### src/rtl/cpu_types_pkg.sv
`default_nettype none
// ============================================================================
// Module   : cpu_types_pkg
// Purpose  : Shared types for the five-stage pipeline: register index type
//            and the pipeline controller FSM state encoding.
// Ports    : none (package)
// Config   : none
// Revision : 1.0 - initial release
// ============================================================================
package cpu_types_pkg;

    // Register-file index width used across the datapath.
    localparam int REG_W = 5;

    typedef logic [REG_W-1:0] regbits_t;

    // Pipeline-wide sequencer states: normal flow, data-memory wait,
    // halt drain and final stop.
    typedef enum logic [1:0] {
        RUN    = 2'd0,
        DWAIT  = 2'd1,
        DRAIN  = 2'd2,
        HALTED = 2'd3
    } plctrl_state_t;

endpackage
`default_nettype wire

### src/rtl/pipeline_ctrl_if.sv
`default_nettype none
// ============================================================================
// Module   : pipeline_ctrl_if
// Purpose  : Bundle of hazard/request inputs and strobe outputs between the
//            datapath and the pipeline controller.
// Ports    : master - controller side (drives wen/flush/halted)
//            slave  - datapath side (drives hit/request/hazard sources)
// Config   : PLCTRL_PERF_EN adds stall_cnt / flush_cnt (controller driven)
// Revision : 1.0 - initial release
// ============================================================================
interface pipeline_ctrl_if #(
    parameter int REGW = 5
);
    logic            ihit;
    logic            dhit;
    logic            exmem_memread;
    logic            exmem_memwrite;
    logic            idex_memread;
    logic [REGW-1:0] idex_rt;
    logic [REGW-1:0] ifid_rs;
    logic [REGW-1:0] ifid_rt;
    logic            branch_taken;
    logic            jump;
    logic            exmem_halt;

    logic            pc_wen;
    logic            ifid_wen;
    logic            idex_wen;
    logic            exmem_wen;
    logic            memwb_wen;
    logic            ifid_flush;
    logic            idex_flush;
    logic            exmem_flush;
    logic            memwb_flush;
    logic            halted;
`ifdef PLCTRL_PERF_EN
    logic [31:0]     stall_cnt;
    logic [31:0]     flush_cnt;
`endif

    modport master (
        input  ihit, dhit, exmem_memread, exmem_memwrite, idex_memread,
               idex_rt, ifid_rs, ifid_rt, branch_taken, jump, exmem_halt,
        output pc_wen, ifid_wen, idex_wen, exmem_wen, memwb_wen,
               ifid_flush, idex_flush, exmem_flush, memwb_flush, halted
`ifdef PLCTRL_PERF_EN
       ,output stall_cnt, flush_cnt
`endif
    );

    modport slave (
        output ihit, dhit, exmem_memread, exmem_memwrite, idex_memread,
               idex_rt, ifid_rs, ifid_rt, branch_taken, jump, exmem_halt,
        input  pc_wen, ifid_wen, idex_wen, exmem_wen, memwb_wen,
               ifid_flush, idex_flush, exmem_flush, memwb_flush, halted
`ifdef PLCTRL_PERF_EN
       ,input  stall_cnt, flush_cnt
`endif
    );

endinterface
`default_nettype wire

### src/rtl/pipeline_ctrl_hazard_detect.sv
`default_nettype none
// ============================================================================
// Module   : hazard_detect
// Purpose  : Combinational load-use hazard detection between the load in EX
//            and the source operands of the instruction in ID.
// Ports    : i_idex_memread, i_idex_rt - load in EX and its destination
//            i_ifid_rs, i_ifid_rt     - sources of the instruction in ID
//            o_hazard                 - stall request
// Config   : none
// Revision : 1.0 - initial release
// ============================================================================
module hazard_detect #(
    parameter int REGW = 5
) (
    input  logic            i_idex_memread,
    input  logic [REGW-1:0] i_idex_rt,
    input  logic [REGW-1:0] i_ifid_rs,
    input  logic [REGW-1:0] i_ifid_rt,
    output logic            o_hazard
);
    // Register 0 is hard-wired to zero, so a load targeting it never
    // produces a value anyone could be waiting for.
    assign o_hazard = i_idex_memread && (i_idex_rt != '0) &&
                      ((i_idex_rt == i_ifid_rs) || (i_idex_rt == i_ifid_rt));
endmodule
`default_nettype wire

### src/rtl/pipeline_ctrl.sv
`default_nettype none
// ============================================================================
// Module   : pipeline_ctrl
// Purpose  : Central sequencer for the five-stage pipeline. Produces the
//            write-enable and flush strobes of the PC and the four pipeline
//            registers, arbitrating memory stalls, load-use hazards, taken
//            branches, jumps and halt. Strobes are combinational from the
//            FSM state and the current inputs.
// Ports    : CLK  - clock, rising edge
//            RST  - asynchronous active-high reset
//            bus  - pipeline_ctrl_if.master (requests in, strobes out)
// Config   : PLCTRL_PERF_EN adds saturating stall_cnt / flush_cnt counters
// Revision : 1.0 - initial release
// ============================================================================
module pipeline_ctrl
    import cpu_types_pkg::*;
#(
    parameter int REGW = 5
) (
    input  logic           CLK,
    input  logic           RST,
    pipeline_ctrl_if.master bus
);

    plctrl_state_t r_state;
    plctrl_state_t w_state_nxt;
    logic          w_hazard;
    logic          w_memop;
    logic          w_mem_stall;

    hazard_detect #(.REGW(REGW)) u_hazard_detect (
        .i_idex_memread (bus.idex_memread),
        .i_idex_rt      (bus.idex_rt),
        .i_ifid_rs      (bus.ifid_rs),
        .i_ifid_rt      (bus.ifid_rt),
        .o_hazard       (w_hazard)
    );

    assign w_memop = bus.exmem_memread | bus.exmem_memwrite;

    always_ff @(posedge CLK or posedge RST) begin
        if (RST) begin
            r_state <= RUN;
        end else begin
            r_state <= w_state_nxt;
        end
    end

    always_comb begin
        w_state_nxt     = r_state;
        bus.pc_wen      = 1'b1;
        bus.ifid_wen    = 1'b1;
        bus.idex_wen    = 1'b1;
        bus.exmem_wen   = 1'b1;
        bus.memwb_wen   = 1'b1;
        bus.ifid_flush  = 1'b0;
        bus.idex_flush  = 1'b0;
        bus.exmem_flush = 1'b0;
        bus.memwb_flush = 1'b0;
        bus.halted      = 1'b0;

        // Once in DWAIT the request is known to be outstanding, so only
        // dhit matters; from RUN a new request must be present.
        w_mem_stall = !bus.dhit &&
                      ((r_state == DWAIT) || ((r_state == RUN) && w_memop));

        case (r_state)
            HALTED: begin
                bus.pc_wen    = 1'b0;
                bus.ifid_wen  = 1'b0;
                bus.idex_wen  = 1'b0;
                bus.exmem_wen = 1'b0;
                bus.memwb_wen = 1'b0;
                bus.halted    = 1'b1;
            end
            DRAIN: begin
                // Let the halt retire through MEM/WB while squashing
                // everything younger.
                bus.pc_wen      = 1'b0;
                bus.ifid_flush  = 1'b1;
                bus.idex_flush  = 1'b1;
                bus.exmem_flush = 1'b1;
                w_state_nxt     = HALTED;
            end
            default: begin
                if (w_mem_stall) begin
                    // Freeze the whole pipe; a pending branch stays in
                    // EX/MEM because exmem_wen is low.
                    bus.pc_wen    = 1'b0;
                    bus.ifid_wen  = 1'b0;
                    bus.idex_wen  = 1'b0;
                    bus.exmem_wen = 1'b0;
                    bus.memwb_wen = 1'b0;
                    w_state_nxt   = DWAIT;
                end else begin
                    w_state_nxt = RUN;
                    if (bus.exmem_halt) begin
                        bus.pc_wen      = 1'b0;
                        bus.ifid_flush  = 1'b1;
                        bus.idex_flush  = 1'b1;
                        bus.exmem_flush = 1'b1;
                        w_state_nxt     = DRAIN;
                    end else if (bus.branch_taken) begin
                        bus.ifid_flush  = 1'b1;
                        bus.idex_flush  = 1'b1;
                        bus.exmem_flush = 1'b1;
                    end else if (w_hazard) begin
                        bus.pc_wen     = 1'b0;
                        bus.ifid_wen   = 1'b0;
                        bus.idex_flush = 1'b1;
                    end else if (bus.jump) begin
                        // Jump beats a missing fetch: the PC takes the target.
                        bus.ifid_flush = 1'b1;
                    end else if (!bus.ihit) begin
                        bus.pc_wen     = 1'b0;
                        bus.ifid_flush = 1'b1;
                    end
                end
            end
        endcase
    end

`ifdef PLCTRL_PERF_EN
    logic [31:0] r_stall_cnt;
    logic [31:0] r_flush_cnt;
    logic        w_any_flush;

    assign w_any_flush = bus.ifid_flush | bus.idex_flush |
                         bus.exmem_flush | bus.memwb_flush;

    always_ff @(posedge CLK or posedge RST) begin
        if (RST) begin
            r_stall_cnt <= '0;
            r_flush_cnt <= '0;
        end else begin
            if (!bus.pc_wen && (r_state != HALTED) && (r_stall_cnt != 32'hFFFF_FFFF))
                r_stall_cnt <= r_stall_cnt + 32'd1;
            if (w_any_flush && (r_flush_cnt != 32'hFFFF_FFFF))
                r_flush_cnt <= r_flush_cnt + 32'd1;
        end
    end

    assign bus.stall_cnt = r_stall_cnt;
    assign bus.flush_cnt = r_flush_cnt;
`endif

endmodule
`default_nettype wire

### src/flat_wrapper.sv
// flat-port wrapper written by rule: the top's interface ports become plain ports
module pipeline_ctrl_flat import cpu_types_pkg::*;
#(
    parameter int REGW = 5
)
  (CLK, RST, bus_ihit, bus_dhit, bus_exmem_memread, bus_exmem_memwrite, bus_idex_memread, bus_idex_rt, bus_ifid_rs, bus_ifid_rt, bus_branch_taken, bus_jump, bus_exmem_halt, bus_pc_wen, bus_ifid_wen, bus_idex_wen, bus_exmem_wen, bus_memwb_wen, bus_ifid_flush, bus_idex_flush, bus_exmem_flush, bus_memwb_flush, bus_halted);
  pipeline_ctrl_if #(.REGW(REGW)) bus_i ();
  input  logic CLK;
  input  logic RST;
  input wire logic [$bits(bus_i.ihit)-1:0] bus_ihit;
  input wire logic [$bits(bus_i.dhit)-1:0] bus_dhit;
  input wire logic [$bits(bus_i.exmem_memread)-1:0] bus_exmem_memread;
  input wire logic [$bits(bus_i.exmem_memwrite)-1:0] bus_exmem_memwrite;
  input wire logic [$bits(bus_i.idex_memread)-1:0] bus_idex_memread;
  input wire logic [$bits(bus_i.idex_rt)-1:0] bus_idex_rt;
  input wire logic [$bits(bus_i.ifid_rs)-1:0] bus_ifid_rs;
  input wire logic [$bits(bus_i.ifid_rt)-1:0] bus_ifid_rt;
  input wire logic [$bits(bus_i.branch_taken)-1:0] bus_branch_taken;
  input wire logic [$bits(bus_i.jump)-1:0] bus_jump;
  input wire logic [$bits(bus_i.exmem_halt)-1:0] bus_exmem_halt;
  output wire logic [$bits(bus_i.pc_wen)-1:0] bus_pc_wen;
  output wire logic [$bits(bus_i.ifid_wen)-1:0] bus_ifid_wen;
  output wire logic [$bits(bus_i.idex_wen)-1:0] bus_idex_wen;
  output wire logic [$bits(bus_i.exmem_wen)-1:0] bus_exmem_wen;
  output wire logic [$bits(bus_i.memwb_wen)-1:0] bus_memwb_wen;
  output wire logic [$bits(bus_i.ifid_flush)-1:0] bus_ifid_flush;
  output wire logic [$bits(bus_i.idex_flush)-1:0] bus_idex_flush;
  output wire logic [$bits(bus_i.exmem_flush)-1:0] bus_exmem_flush;
  output wire logic [$bits(bus_i.memwb_flush)-1:0] bus_memwb_flush;
  output wire logic [$bits(bus_i.halted)-1:0] bus_halted;
  assign bus_i.ihit = bus_ihit;
  assign bus_i.dhit = bus_dhit;
  assign bus_i.exmem_memread = bus_exmem_memread;
  assign bus_i.exmem_memwrite = bus_exmem_memwrite;
  assign bus_i.idex_memread = bus_idex_memread;
  assign bus_i.idex_rt = bus_idex_rt;
  assign bus_i.ifid_rs = bus_ifid_rs;
  assign bus_i.ifid_rt = bus_ifid_rt;
  assign bus_i.branch_taken = bus_branch_taken;
  assign bus_i.jump = bus_jump;
  assign bus_i.exmem_halt = bus_exmem_halt;
  assign bus_pc_wen = bus_i.pc_wen;
  assign bus_ifid_wen = bus_i.ifid_wen;
  assign bus_idex_wen = bus_i.idex_wen;
  assign bus_exmem_wen = bus_i.exmem_wen;
  assign bus_memwb_wen = bus_i.memwb_wen;
  assign bus_ifid_flush = bus_i.ifid_flush;
  assign bus_idex_flush = bus_i.idex_flush;
  assign bus_exmem_flush = bus_i.exmem_flush;
  assign bus_memwb_flush = bus_i.memwb_flush;
  assign bus_halted = bus_i.halted;
  pipeline_ctrl #(.REGW(REGW)) u_core (.CLK(CLK), .RST(RST), .bus(bus_i));
endmodule
### config.mk
export PLATFORM = ihp-sg13g2
export DESIGN_NAME = pipeline_ctrl_flat
export DESIGN_NICKNAME = d
export VERILOG_FILES = /design/src/rtl/cpu_types_pkg.sv /design/src/rtl/pipeline_ctrl_if.sv /design/src/rtl/pipeline_ctrl_hazard_detect.sv /design/src/rtl/pipeline_ctrl.sv /design/src/flat_wrapper.sv
export SDC_FILE = /design/constraint.sdc
export NUM_CORES = 1
export LEC_CHECK = 0
export ABC_CLOCK_PERIOD_IN_PS = 800
export BUFFER_PORTS_ARGS = -buffer_cell sg13g2_buf_2
export CAP_MARGIN = 40
export CORE_AREA = 18 18 81 84
export CTS_BUF_LIST = sg13g2_buf_16
export CTS_CLUSTER_SIZE = 5
export DETAILED_ROUTE_END_ITERATION = 12
export DIE_AREA = 0 0 99 102
export HOLD_SLACK_MARGIN = 0.02
export SYNTH_ARGS = -nofsm -noshare
export SYNTH_HDL_FRONTEND = slang
export SYNTH_SLANG_ARGS = --single-unit
### constraint.sdc
create_clock -name CLK -period 0.8 [get_ports CLK]
set_input_delay 0.04 -clock CLK [delete_from_list [all_inputs] [get_ports CLK]]
set_output_delay 0.04 -clock CLK [all_outputs]
set_load 0.02 [all_outputs]
==> results of run 1 <==
==> critical path, stage by stage <==
cell and delay (ps):
buf_16 60, or4_1 200, o21ai_1 110, buf_2 130, nor3_2 40, nor4_2 140, buf_2 140
==> cells by family after synthesis <==
logic type	after synthesis	synth area share
compound gates	10	0.1683
xor+xnor	10	0.2640
buf+inv	6	0.06931
flops	2	0.1782
other cells	1	0.01320
simple gates	18	0.3070
==> layout by cell type (no fill, tap or decap) <==
master	count
a22oi_1	1
nor3_1	2
dfrbpq_2	2
buf_16	5
o21ai_1	5
nor2_2	2
buf_8	9
nor2_1	4
inv_4	1
a21oi_1	1
or4_1	1
buf_2	25
or2_1	1
a21oi_2	3
inv_1	1
and2_1	2
tielo	1
nand2b_1	1
buf_1	8
inv_2	1
nor3_2	3
nor4_2	1
nand2_1	1
xor2_1	10
==> power groups by stage <==
stage,clock [mW],sequential (mW),combinational (mW)
floorplan,0,0.122,0.0432
global placement,0,0.122,0.0985
detailed placement,0,0.122,0.101
CTS,0.645,0.121,0.128
global route,0.668,0.122,0.154
finish,0.643,0.122,0.141
==> per-layer routing <==
layer / global-route usage / up-vias
Metal1: - / 243
Metal2: 0.08980 / 215
Metal3: 0.05240 / 11
Metal4: 0.001881 / 0
Metal5: 0 / -
==> stage by stage <==
step,total power [mW],utilization,setup TNS (ps)
floorplan,0.1649,-,0
global placement,0.2202,0.2158,-171.1
detailed placement,0.2229,0.2158,-265.3
CTS,0.8941,0.3086,-187.3
global route,0.9434,0.3262,-615.7
finish,0.9055,0.3262,-256.8
==> final cells by class <==
type / count / share of cell area
timing repair buffer: 44 / 0.4494
multi-input combinational: 38 / 0.3454
clock buffer: 3 / 0.1040
sequential: 2 / 0.07767
inverter: 3 / 0.01803
tie: 1 / 0.005548
==> path summary, 6_finish.rpt <==
path	start	endpoint	slack (ps)	cells after the start
min in group asynchronous	RST	u_core.r_state[0]$_DFFE_PP0N_	150	2
max in group asynchronous	RST	u_core.r_state[1]$_DFFE_PP0N_	620	2
worst min-delay path	bus_exmem_halt	u_core.r_state[1]$_DFFE_PP0N_	140	3
worst max register to register	u_core.r_state[1]$_DFFE_PP0N_	u_core.r_state[1]$_DFFE_PP0N_	110	7
worst min register to register	u_core.r_state[1]$_DFFE_PP0N_	u_core.r_state[0]$_DFFE_PP0N_	420	3
worst max-delay path	bus_idex_rt[0]	bus_pc_wen	-100	7
==> what timing repair did <==
action / 4_1_cts / 5_1_grt
setup buffers: 7 / 1
pin swaps: 9 / 2
hold buffers: 0 / 0
endpoints found under the hold margin: 0 / 0
gates cloned: 0 / 0
gates resized for setup: 19 / 9
setup endpoints to repair: 8 / 9
==> key figures, run 1 <==
GRT
  – Gr ovfl total: 0
  – Initial antenna violation count: 0
  – GRT Total Usage: 0.03504
  – Largest net degree at the start of global routing: 5
  – Vias in the first global route: 484
  – First-pass GRT wire length: 3600 µm

Clock network
  – TritonCTS clock tree: built
  – Reg clk slew, reported paths: 20 ps
  – TritonCTS buffer count: 3
  – Worst-Skew Late Latency: 120 ps
  – Bufs on Longest Clock Path: 2
  – H-tree Lvls: 1
  – CTS Sinks: 2
  – Root Driver: buf_16

Drt
  – Metal4 WL: 52 µm
  – Per-cell routed wire length: 26.09 µm
  – Final WL: 2374 µm
  – Final ANT Viol Nets: 0
  – Vias: 469
  – Wire length on Metal2: 1182 µm
  – # DRC: 0
  – Pre-Repair DR Iteration Count: 4
  – Drt initial violations: 35
  – Routed wl Metal3: 1139 µm
  – Vias per cell: 5.154
  – DR top layer: Metal4

Floorplanning
  – Die ar.: 10100 µm²
  – Die X: 99 µm
  – Cell row count: 17
  – Boundary pin count: 35
  – TAP cells: 0
  – Die Y: 102 µm
  – Initial core utilization: 0.1371
  – Core area: 4010 µm²

Synthesis
  – Yosys top cell area share: 0.2640
  – Area leader, netlist: xor2_1
  – Ys Warns: 1
  – Top_reg_cell synth: dfrbpq_1
  – Cell Area, Synth: 549.8 µm²
  – Top cells by count, synth: 10 x xor2_1, 6 x nor2_1, 5 x nor3_1, 5 x o21ai_1, 4 x a21oi_1
  – Cell variety after synth: 16
  – Most common cell in the synthesized netlist: xor2_1
  – Syn nets: 72
  – Largest cells by area after synthesis: xor2_1 26%, dfrbpq_1 18%, nor3_1 8.3%
  – Mean Syn Cell Area: 11.70 µm²
  – #FFs+latches synth: 2
  – Sequential share of the synthesized area: 0.1782
  – Syn Inst Count: 47

Job
  – Number of max-cap violations: 0

Timing
  – Slew margin rel.: 0.9169
  – Tightest Pin Transition: 208.4 ps
  – Max-fanout violation count: 0
  – Period minus WS final: 897.5 ps
  – Endpoints failing setup: 5
  – Max Clock Freq: 1114 MHz
  – Worst Hold Slack: 141.0 ps
  – Final Max Slew Viols: 0
  – Worst setup margin: -97.55 ps
  – Crit share post-route: 1.122
  – RSZ-0062 raised after global routing: yes
  – Final Hold Viols: 0
  – Clk_skew: 1.381 ps

Final layout
  – Storage element area: 101.6 µm²
  – Non-Filler Instances: 91
  – Largest Register: u_core.r_state
  – Fill cells: 270
  – Largest registers: u_core.r_state: 2 flops
  – Post-route cell area: 1308 µm²
  – Total Nets Final: 118
  – Area Overhead vs Synth: 138.0%
  – Proportion of layout cells with a drive suffix above 1: 0.5714
  – Multi-input gate area: 451.8 µm²
  – Max reg flops: 2
  – ANT cells: 0

Outcome
  – Status: finished, violations left
  – Failing checks: negative setup slack

Setup path
  – Worst EP arrival: 860 ps
  – Startpoint types: input port
  – Setup crit end kind: output port
  – CP required: 760 ps
  – Critical path type: in -> out
  – Critical Path Fanout Max: 4

Placement
  – Routability Congestion: 0.5629
  – Port buffer count: 33
  – Placed insts: 82
  – Dpl ws: -89.29 ps
  – Final HPWL DP: 1735 µm
  – Placement Cell Area: 865.5 µm²

Power
  – Sequential share of power: 0.135
  – Sw Pwr: 151.6 µW
  – PwrDens: 692.1 nW/µm²
  – Maximum vdd drop: 0.6380 mV
  – Switching Share: 0.1674
  – Total leakage power: 183.7 nW
  – Internal power: 753.7 µW
  – Clock share of power: 0.710
  – Comb pwr share: 0.155

Min path
  – Worst Hold Class: in -> reg
(Power assumes the default switching activity.)
==> run 2, diff against run 1 <==
--- a/config.mk
+++ b/config.mk
@@ -14,6 +14,7 @@
 export DETAILED_ROUTE_END_ITERATION = 12
 export DIE_AREA = 0 0 99 102
 export HOLD_SLACK_MARGIN = 0.02
+export RECOVER_POWER = 100
 export SYNTH_ARGS = -nofsm -noshare
 export SYNTH_HDL_FRONTEND = slang
 export SYNTH_SLANG_ARGS = --single-unit
==> run 2 against run 1 <==
The run still ends with negative setup slack unresolved. Setup slack got worse by 6.3 ps. Count of clock-buffer cells in the layout stayed put. Maximum frequency is 0.70% lower. Critical endpoint unchanged. Largest cell class unchanged. Highest routed layer unchanged.
==> key figures, run 2 (synthesis gave the netlist of run 1 again) <==
Outcome
  – Status: finished, violations left (unchanged)
  – Failing checks: negative setup slack (unchanged)

Drt
  – Drt initial violations: 28 (was 35)
  – # DRC: 0 (unchanged)
  – Vias: 471 (was 469)
  – Pre-Repair DR Iteration Count: 4 (unchanged)
  – Vias per cell: 5.176 (was 5.154)
  – Final ANT Viol Nets: 0 (unchanged)
  – Per-cell routed wire length: 26.10 µm (was 26.09 µm)
  – Final WL: 2375 µm (was 2374 µm)

Placement
  – Final HPWL DP: 1735 µm (unchanged)
  – Placed insts: 82 (unchanged)
  – Routability Congestion: 0.5629 (unchanged)
  – Port buffer count: 33 (unchanged)

Timing
  – Slew margin rel.: 0.9165 (was 0.9169)
  – Clk_skew: 1.533 ps (was 1.381 ps)
  – Crit share post-route: 1.130 (was 1.122)
  – Endpoints failing setup: 5 (unchanged)
  – Worst Hold Slack: 142.5 ps (was 141.0 ps)
  – Max-fanout violation count: 0 (unchanged)
  – Setup TNS: -294.0 ps (was -256.8 ps)
  – Tightest Pin Transition: 209.3 ps (was 208.4 ps)
  – Worst setup margin: -103.9 ps (was -97.55 ps)
  – Final Hold Viols: 0 (unchanged)
  – Final Max Slew Viols: 0 (unchanged)
  – RSZ-0062 raised after global routing: yes (unchanged)
  – Max Clock Freq: 1106 MHz (was 1114 MHz)
  – Period minus WS final: 903.9 ps (was 897.5 ps)

Final layout
  – ANT cells: 0 (unchanged)
  – Max reg flops: 2 (unchanged)
  – Largest registers: u_core.r_state: 2 flops (unchanged)
  – Area Overhead vs Synth: 137.3% (was 138.0%)
  – Commonest non-fill, non-tap cell in the layout: buf_2 (unchanged)
  – Non-Filler Instances: 91 (unchanged)
  – Final Util: 0.3253 (was 0.3262)
  – Total Nets Final: 118 (unchanged)
  – Proportion of layout cells with a drive suffix above 1: 0.5495 (was 0.5714)
  – Commonest non-fill, non-tap cells in the layout: 24 x buf_2, 10 x xor2_1, 9 x buf_8, 9 x buf_1 (was 25 x buf_2, 10 x xor2_1, 9 x buf_8)
  – Largest Register: u_core.r_state (unchanged)

GRT
  – First-pass GRT wire length: 3600 µm (unchanged)
  – Initial antenna violation count: 0 (unchanged)
  – Gr ovfl total: 0 (unchanged)
  – GRT Total Usage: 0.03504 (unchanged)
  – Vias in the first global route: 484 (unchanged)
  – Largest net degree at the start of global routing: 5 (unchanged)

Setup path
  – Worst EP arrival: 860 ps (about the same)
  – CP required: 760 ps (about the same)
  – Startpoint types: input port (unchanged)
  – Reg2reg path depth: 7 (unchanged)
  – Critical Path Fanout Max: 4 (unchanged)
  – Setup crit end kind: output port (unchanged)
  – Critical path type: in -> out (unchanged)

Floorplanning
  – TAP cells: 0 (unchanged)
  – Initial core utilization: 0.1371 (unchanged)
  – Die X: 99 µm (unchanged)
  – Die Y: 102 µm (unchanged)
  – Core area: 4010 µm² (unchanged)
  – Cell row count: 17 (unchanged)
  – Die ar.: 10100 µm² (unchanged)
  – Boundary pin count: 35 (unchanged)

Clock network
  – TritonCTS clock tree: built (unchanged)
  – Worst-Skew Late Latency: 120 ps (about the same)
  – TritonCTS buffer count: 3 (unchanged)
  – H-tree Lvls: 1 (unchanged)
  – Reg clk slew, reported paths: 20 ps (about the same)
  – Bufs on Longest Clock Path: 2 (unchanged)
  – Hold-fix buffers at CTS: 0 (unchanged)
  – Root Driver: buf_16 (unchanged)
  – CTS Sinks: 2 (unchanged)

Min path
  – Worst Hold Class: in -> reg (unchanged)
  – Worst hold path stage count: 3 (unchanged)

Power
  – Total leakage power: 183.6 nW (was 183.7 nW)
  – PwrDens: 694.9 nW/µm² (was 692.1 nW/µm²)
  – Final Power: 906.5 µW (was 905.5 µW)
  – Maximum vdd drop: 0.6380 mV (about the same)

Job
  – Number of max-cap violations: 0 (unchanged)
run 2: area by class of cell:
cell class	instances	area [µm²]
clock buffer	3	136.1
fill	272	2705
inverter	3	23.59
multi-input combinational	38	451.8
sequential	2	99.79
tie	1	7.258
timing repair buffer	44	586.1
run 2: through the flow:
stage,instance area (µm²),setup WS (ps)
finish,1305,-103.9
global route,1305,-157.3
CTS,1237,-65.05
detailed placement,865.5,-89.29
global placement,865.5,-77.09
floorplan,549.8,70.58
run 2: repair_timing:
item / 4_1_cts / 5_1_grt
pin swaps: 9 / 2
gates resized for setup: 19 / 9
setup buffers: 7 / 1
endpoints found under the setup margin: 8 / 9
run 2: routing by layer:
metal   wire length, µm  global-route usage  vias up
Metal4               49            0.001881        0
Metal3             1133             0.05240       14
Metal1                -                   -      243
Metal5                0                   0        -
Metal2             1192             0.08980      214
run 2: report_power, final:
part	switching, mW	total [mW]	internal (mW)
sequential	0	0.122	0.122
combinational	0.0520	0.141	0.0887
clock	0.101	0.644	0.543
run 2: worst max-delay path, stage by stage:
cell     delay [ps]
buf_16           60
or4_1           200
o21ai_1         110
buf_2           130
nor3_2           40
nor4_2          140
buf_2           140
run 2: final timing paths:
path | from | endpoint | slack [ps]
max reg2reg | u_core.r_state[1]$_DFFE_PP0N_ | u_core.r_state[1]$_DFFE_PP0N_ | 110
max in group asynchronous | RST | u_core.r_state[1]$_DFFE_PP0N_ | 630
min in group asynchronous | RST | u_core.r_state[0]$_DFFE_PP0N_ | 150
min reg2reg | u_core.r_state[1]$_DFFE_PP0N_ | u_core.r_state[0]$_DFFE_PP0N_ | 420
min | bus_exmem_halt | u_core.r_state[1]$_DFFE_PP0N_ | 140
max | bus_idex_rt[0] | bus_pc_wen | -100
==> run 3, diff against run 2 <==
--- a/config.mk
+++ b/config.mk
@@ -13,6 +13,7 @@
 export CTS_CLUSTER_SIZE = 5
 export DETAILED_ROUTE_END_ITERATION = 12
 export DIE_AREA = 0 0 99 102
+export GPL_TIMING_DRIVEN = 0
 export HOLD_SLACK_MARGIN = 0.02
 export RECOVER_POWER = 100
 export SYNTH_ARGS = -nofsm -noshare
==> run 3 against run 2 <==
The run still ends with negative setup slack unresolved. Cell count decreased by 4.4%. Global-route usage is 0.31 points lower. Combinational power is 6% higher. Clock skew is 0.62 ps lower. First-iteration DRC count shrank 7.1%.
==> key figures, run 3 (synthesis gave the netlist of run 1 again) <==
Timing
  – Clk_skew: 0.9134 ps (was 1.533 ps)
  – Final Max Slew Viols: 0 (unchanged)
  – Final Hold Viols: 0 (unchanged)
  – Max-fanout violation count: 0 (unchanged)
  – Max Clock Freq: 1156 MHz (was 1106 MHz)
  – RSZ-0062 raised after global routing: yes (unchanged)
  – Period minus WS final: 864.8 ps (was 903.9 ps)
  – Slew margin rel.: 0.9129 (was 0.9165)
  – Tightest Pin Transition: 218.3 ps (was 209.3 ps)
  – Crit share post-route: 1.081 (was 1.130)
  – Worst setup margin: -64.76 ps (was -103.9 ps)
  – Endpoints failing setup: 4 (was 5)
  – Setup TNS: -200.7 ps (was -294.0 ps)

Drt
  – Pre-Repair DR Iteration Count: 4 (unchanged)
  – Final ANT Viol Nets: 0 (unchanged)
  – Vias: 433 (was 471)
  – # DRC: 0 (unchanged)
  – Per-cell routed wire length: 26.72 µm (was 26.10 µm)
  – Drt initial violations: 26 (was 28)
  – Vias per cell: 4.977 (was 5.176)
  – Final WL: 2325 µm (was 2375 µm)

Setup path
  – Startpoint types: input port (unchanged)
  – CP required: 760 ps (about the same)
  – Critical path type: in -> out (unchanged)
  – Reg-to-Reg Start: u_core.r_state[0]$_DFFE_PP0N_ (was u_core.r_state[1]$_DFFE_PP0N_)
  – Setup crit end kind: output port (unchanged)
  – Worst EP arrival: 820 ps (was 860 ps)
  – Critical Path Fanout Max: 4 (unchanged)
  – Critical Path Source: bus_idex_rt[0] (unchanged)

Power
  – Clock share of power: 0.701 (was 0.711)
  – Switching Share: 0.1624 (was 0.1688)
  – Internal power: 760.9 µW (was 753.3 µW)
  – Maximum vdd drop: 0.6495 mV (was 0.6380 mV)
  – Total leakage power: 185.2 nW (was 183.6 nW)
  – Sequential share of power: 0.134 (about the same)
  – Sw Pwr: 147.6 µW (was 153.0 µW)
  – Comb pwr share: 0.165 (was 0.155)
  – PwrDens: 689.8 nW/µm² (was 694.9 nW/µm²)

GRT
  – Metal3 usage: 0.05165 (was 0.05240)
  – Initial antenna violation count: 0 (unchanged)
  – Vias in the first global route: 455 (was 484)
  – Largest net degree at the start of global routing: 6 (was 5)
  – Gr ovfl total: 0 (unchanged)
  – Metal2 usage: 0.07851 (was 0.08980)
  – First-pass GRT wire length: 3297 µm (was 3600 µm)
  – GRT Total Usage: 0.03191 (was 0.03504)
  – Gr busiest metal: Metal2 (unchanged)
  – Metal4 GRT Util: 0 (was 0.001881)

Floorplanning
  – Initial core utilization: 0.1371 (unchanged)
  – Die ar.: 10100 µm² (unchanged)
  – Boundary pin count: 35 (unchanged)
  – Die Y: 102 µm (unchanged)
  – TAP cells: 0 (unchanged)
  – Core area: 4010 µm² (unchanged)
  – Die X: 99 µm (unchanged)
  – Cell row count: 17 (unchanged)

Job
  – Number of max-cap violations: 0 (unchanged)

Final layout
  – Proportion of layout cells with a drive suffix above 1: 0.5862 (was 0.5495)
  – Largest Register: u_core.r_state (unchanged)
  – Max reg flops: 2 (unchanged)
  – Largest registers: u_core.r_state: 2 flops (unchanged)
  – Non-Filler Instances: 87 (was 91)
  – Commonest non-fill, non-tap cells in the layout: 24 x buf_2, 10 x xor2_1, 9 x buf_8 (was 24 x buf_2, 10 x xor2_1, 9 x buf_8, 9 x buf_1)
  – Final Util: 0.3285 (was 0.3253)
  – Total Nets Final: 114 (was 118)
  – Fill cells: 260 (was 272)
  – ANT cells: 0 (unchanged)
  – Area Overhead vs Synth: 139.6% (was 137.3%)
  – Commonest non-fill, non-tap cell in the layout: buf_2 (unchanged)

Clock network
  – TritonCTS clock tree: built (unchanged)
  – H-tree Lvls: 1 (unchanged)
  – TritonCTS buffer count: 3 (unchanged)
  – Reg clk slew, reported paths: 20 ps (about the same)
  – CTS Sinks: 2 (unchanged)
  – Bufs on Longest Clock Path: 2 (unchanged)
  – Root Driver: buf_16 (unchanged)
  – Worst-Skew Late Latency: 120 ps (about the same)

Placement
  – Dpl ws: -122.2 ps (was -89.29 ps)
  – Placed insts: 80 (was 82)
  – Final HPWL DP: 1798 µm (was 1735 µm)
  – Port buffer count: 33 (unchanged)
  – Routability Congestion: 0.5515 (was 0.5629)

Outcome
  – Failing checks: negative setup slack (unchanged)
  – Status: finished, violations left (unchanged)

Min path
  – Worst Hold Class: in -> reg (unchanged)
  – HP Start: bus_exmem_halt (unchanged)
[run 3: layout make-up]
class | count | area (µm²) | area share
timing repair buffer | 37 | 569.7 | 0.4325
multi-input combinational | 38 | 455.4 | 0.3457
clock buffer | 3 | 136.1 | 0.1033
sequential | 2 | 99.79 | 0.07576
buffer | 3 | 25.40 | 0.01928
inverter | 3 | 23.59 | 0.01791
tie | 1 | 7.258 | 0.005510
[run 3: final timing paths]
| check | slack (ps) | endpoint | depth (start not counted) |
|---|---|---|---|
| max reg2reg | 210 | u_core.r_state[0]$_DFFE_PP0N_ | 2 |
| min | 130 | u_core.r_state[1]$_DFFE_PP0N_ | 3 |
| min reg2reg | 310 | u_core.r_state[1]$_DFFE_PP0N_ | 2 |
| max in group asynchronous | 630 | u_core.r_state[0]$_DFFE_PP0N_ | 2 |
| min in group asynchronous | 140 | u_core.r_state[1]$_DFFE_PP0N_ | 2 |
| max | -60 | bus_pc_wen | 7 |
[run 3: power by group through the flow]
stage / clock (mW) / sequential, mW / combinational, mW
6_report: 0.637 / 0.122 / 0.150
5_1_grt: 0.662 / 0.122 / 0.162
4_1_cts: 0.640 / 0.121 / 0.132
3_5_place_dp: 0 / 0.122 / 0.0994
3_3_place_gp: 0 / 0.122 / 0.0952
2_1_floorplan: 0 / 0.122 / 0.0432
[run 3: timing repair]
action | CTS | global route
hold buffers | 0 | 0
setup buffers | 1 | 3
setup endpoints to repair | 8 | 8
pin swaps | 12 | 10
resized for setup | 15 | 15
[run 3: through the flow]
step                power (mW)  cell area (µm²)  hold slack [ps]
floorplan               0.1649            549.8            121.7
global placement        0.2169            849.1            240.9
detailed placement      0.2211            849.1            242.2
CTS                     0.8936             1156            123.6
global route            0.9455             1317            137.2
finish                  0.9087             1317            133.7
[run 3: layer usage]
metal	up-vias	part of all wire	routed length [µm]
Metal1	237	-	-
Metal2	188	0.50	1172
Metal3	8	0.49	1137
Metal4	0	0.0065	15
Metal5	-	0	0
[run 3: critical path, cell delays in order]
cell and delay [ps]:
buf_16 60, or4_1 210, o21ai_1 90, buf_2 120, nor3_2 50, nor4_2 130
buf_2 130
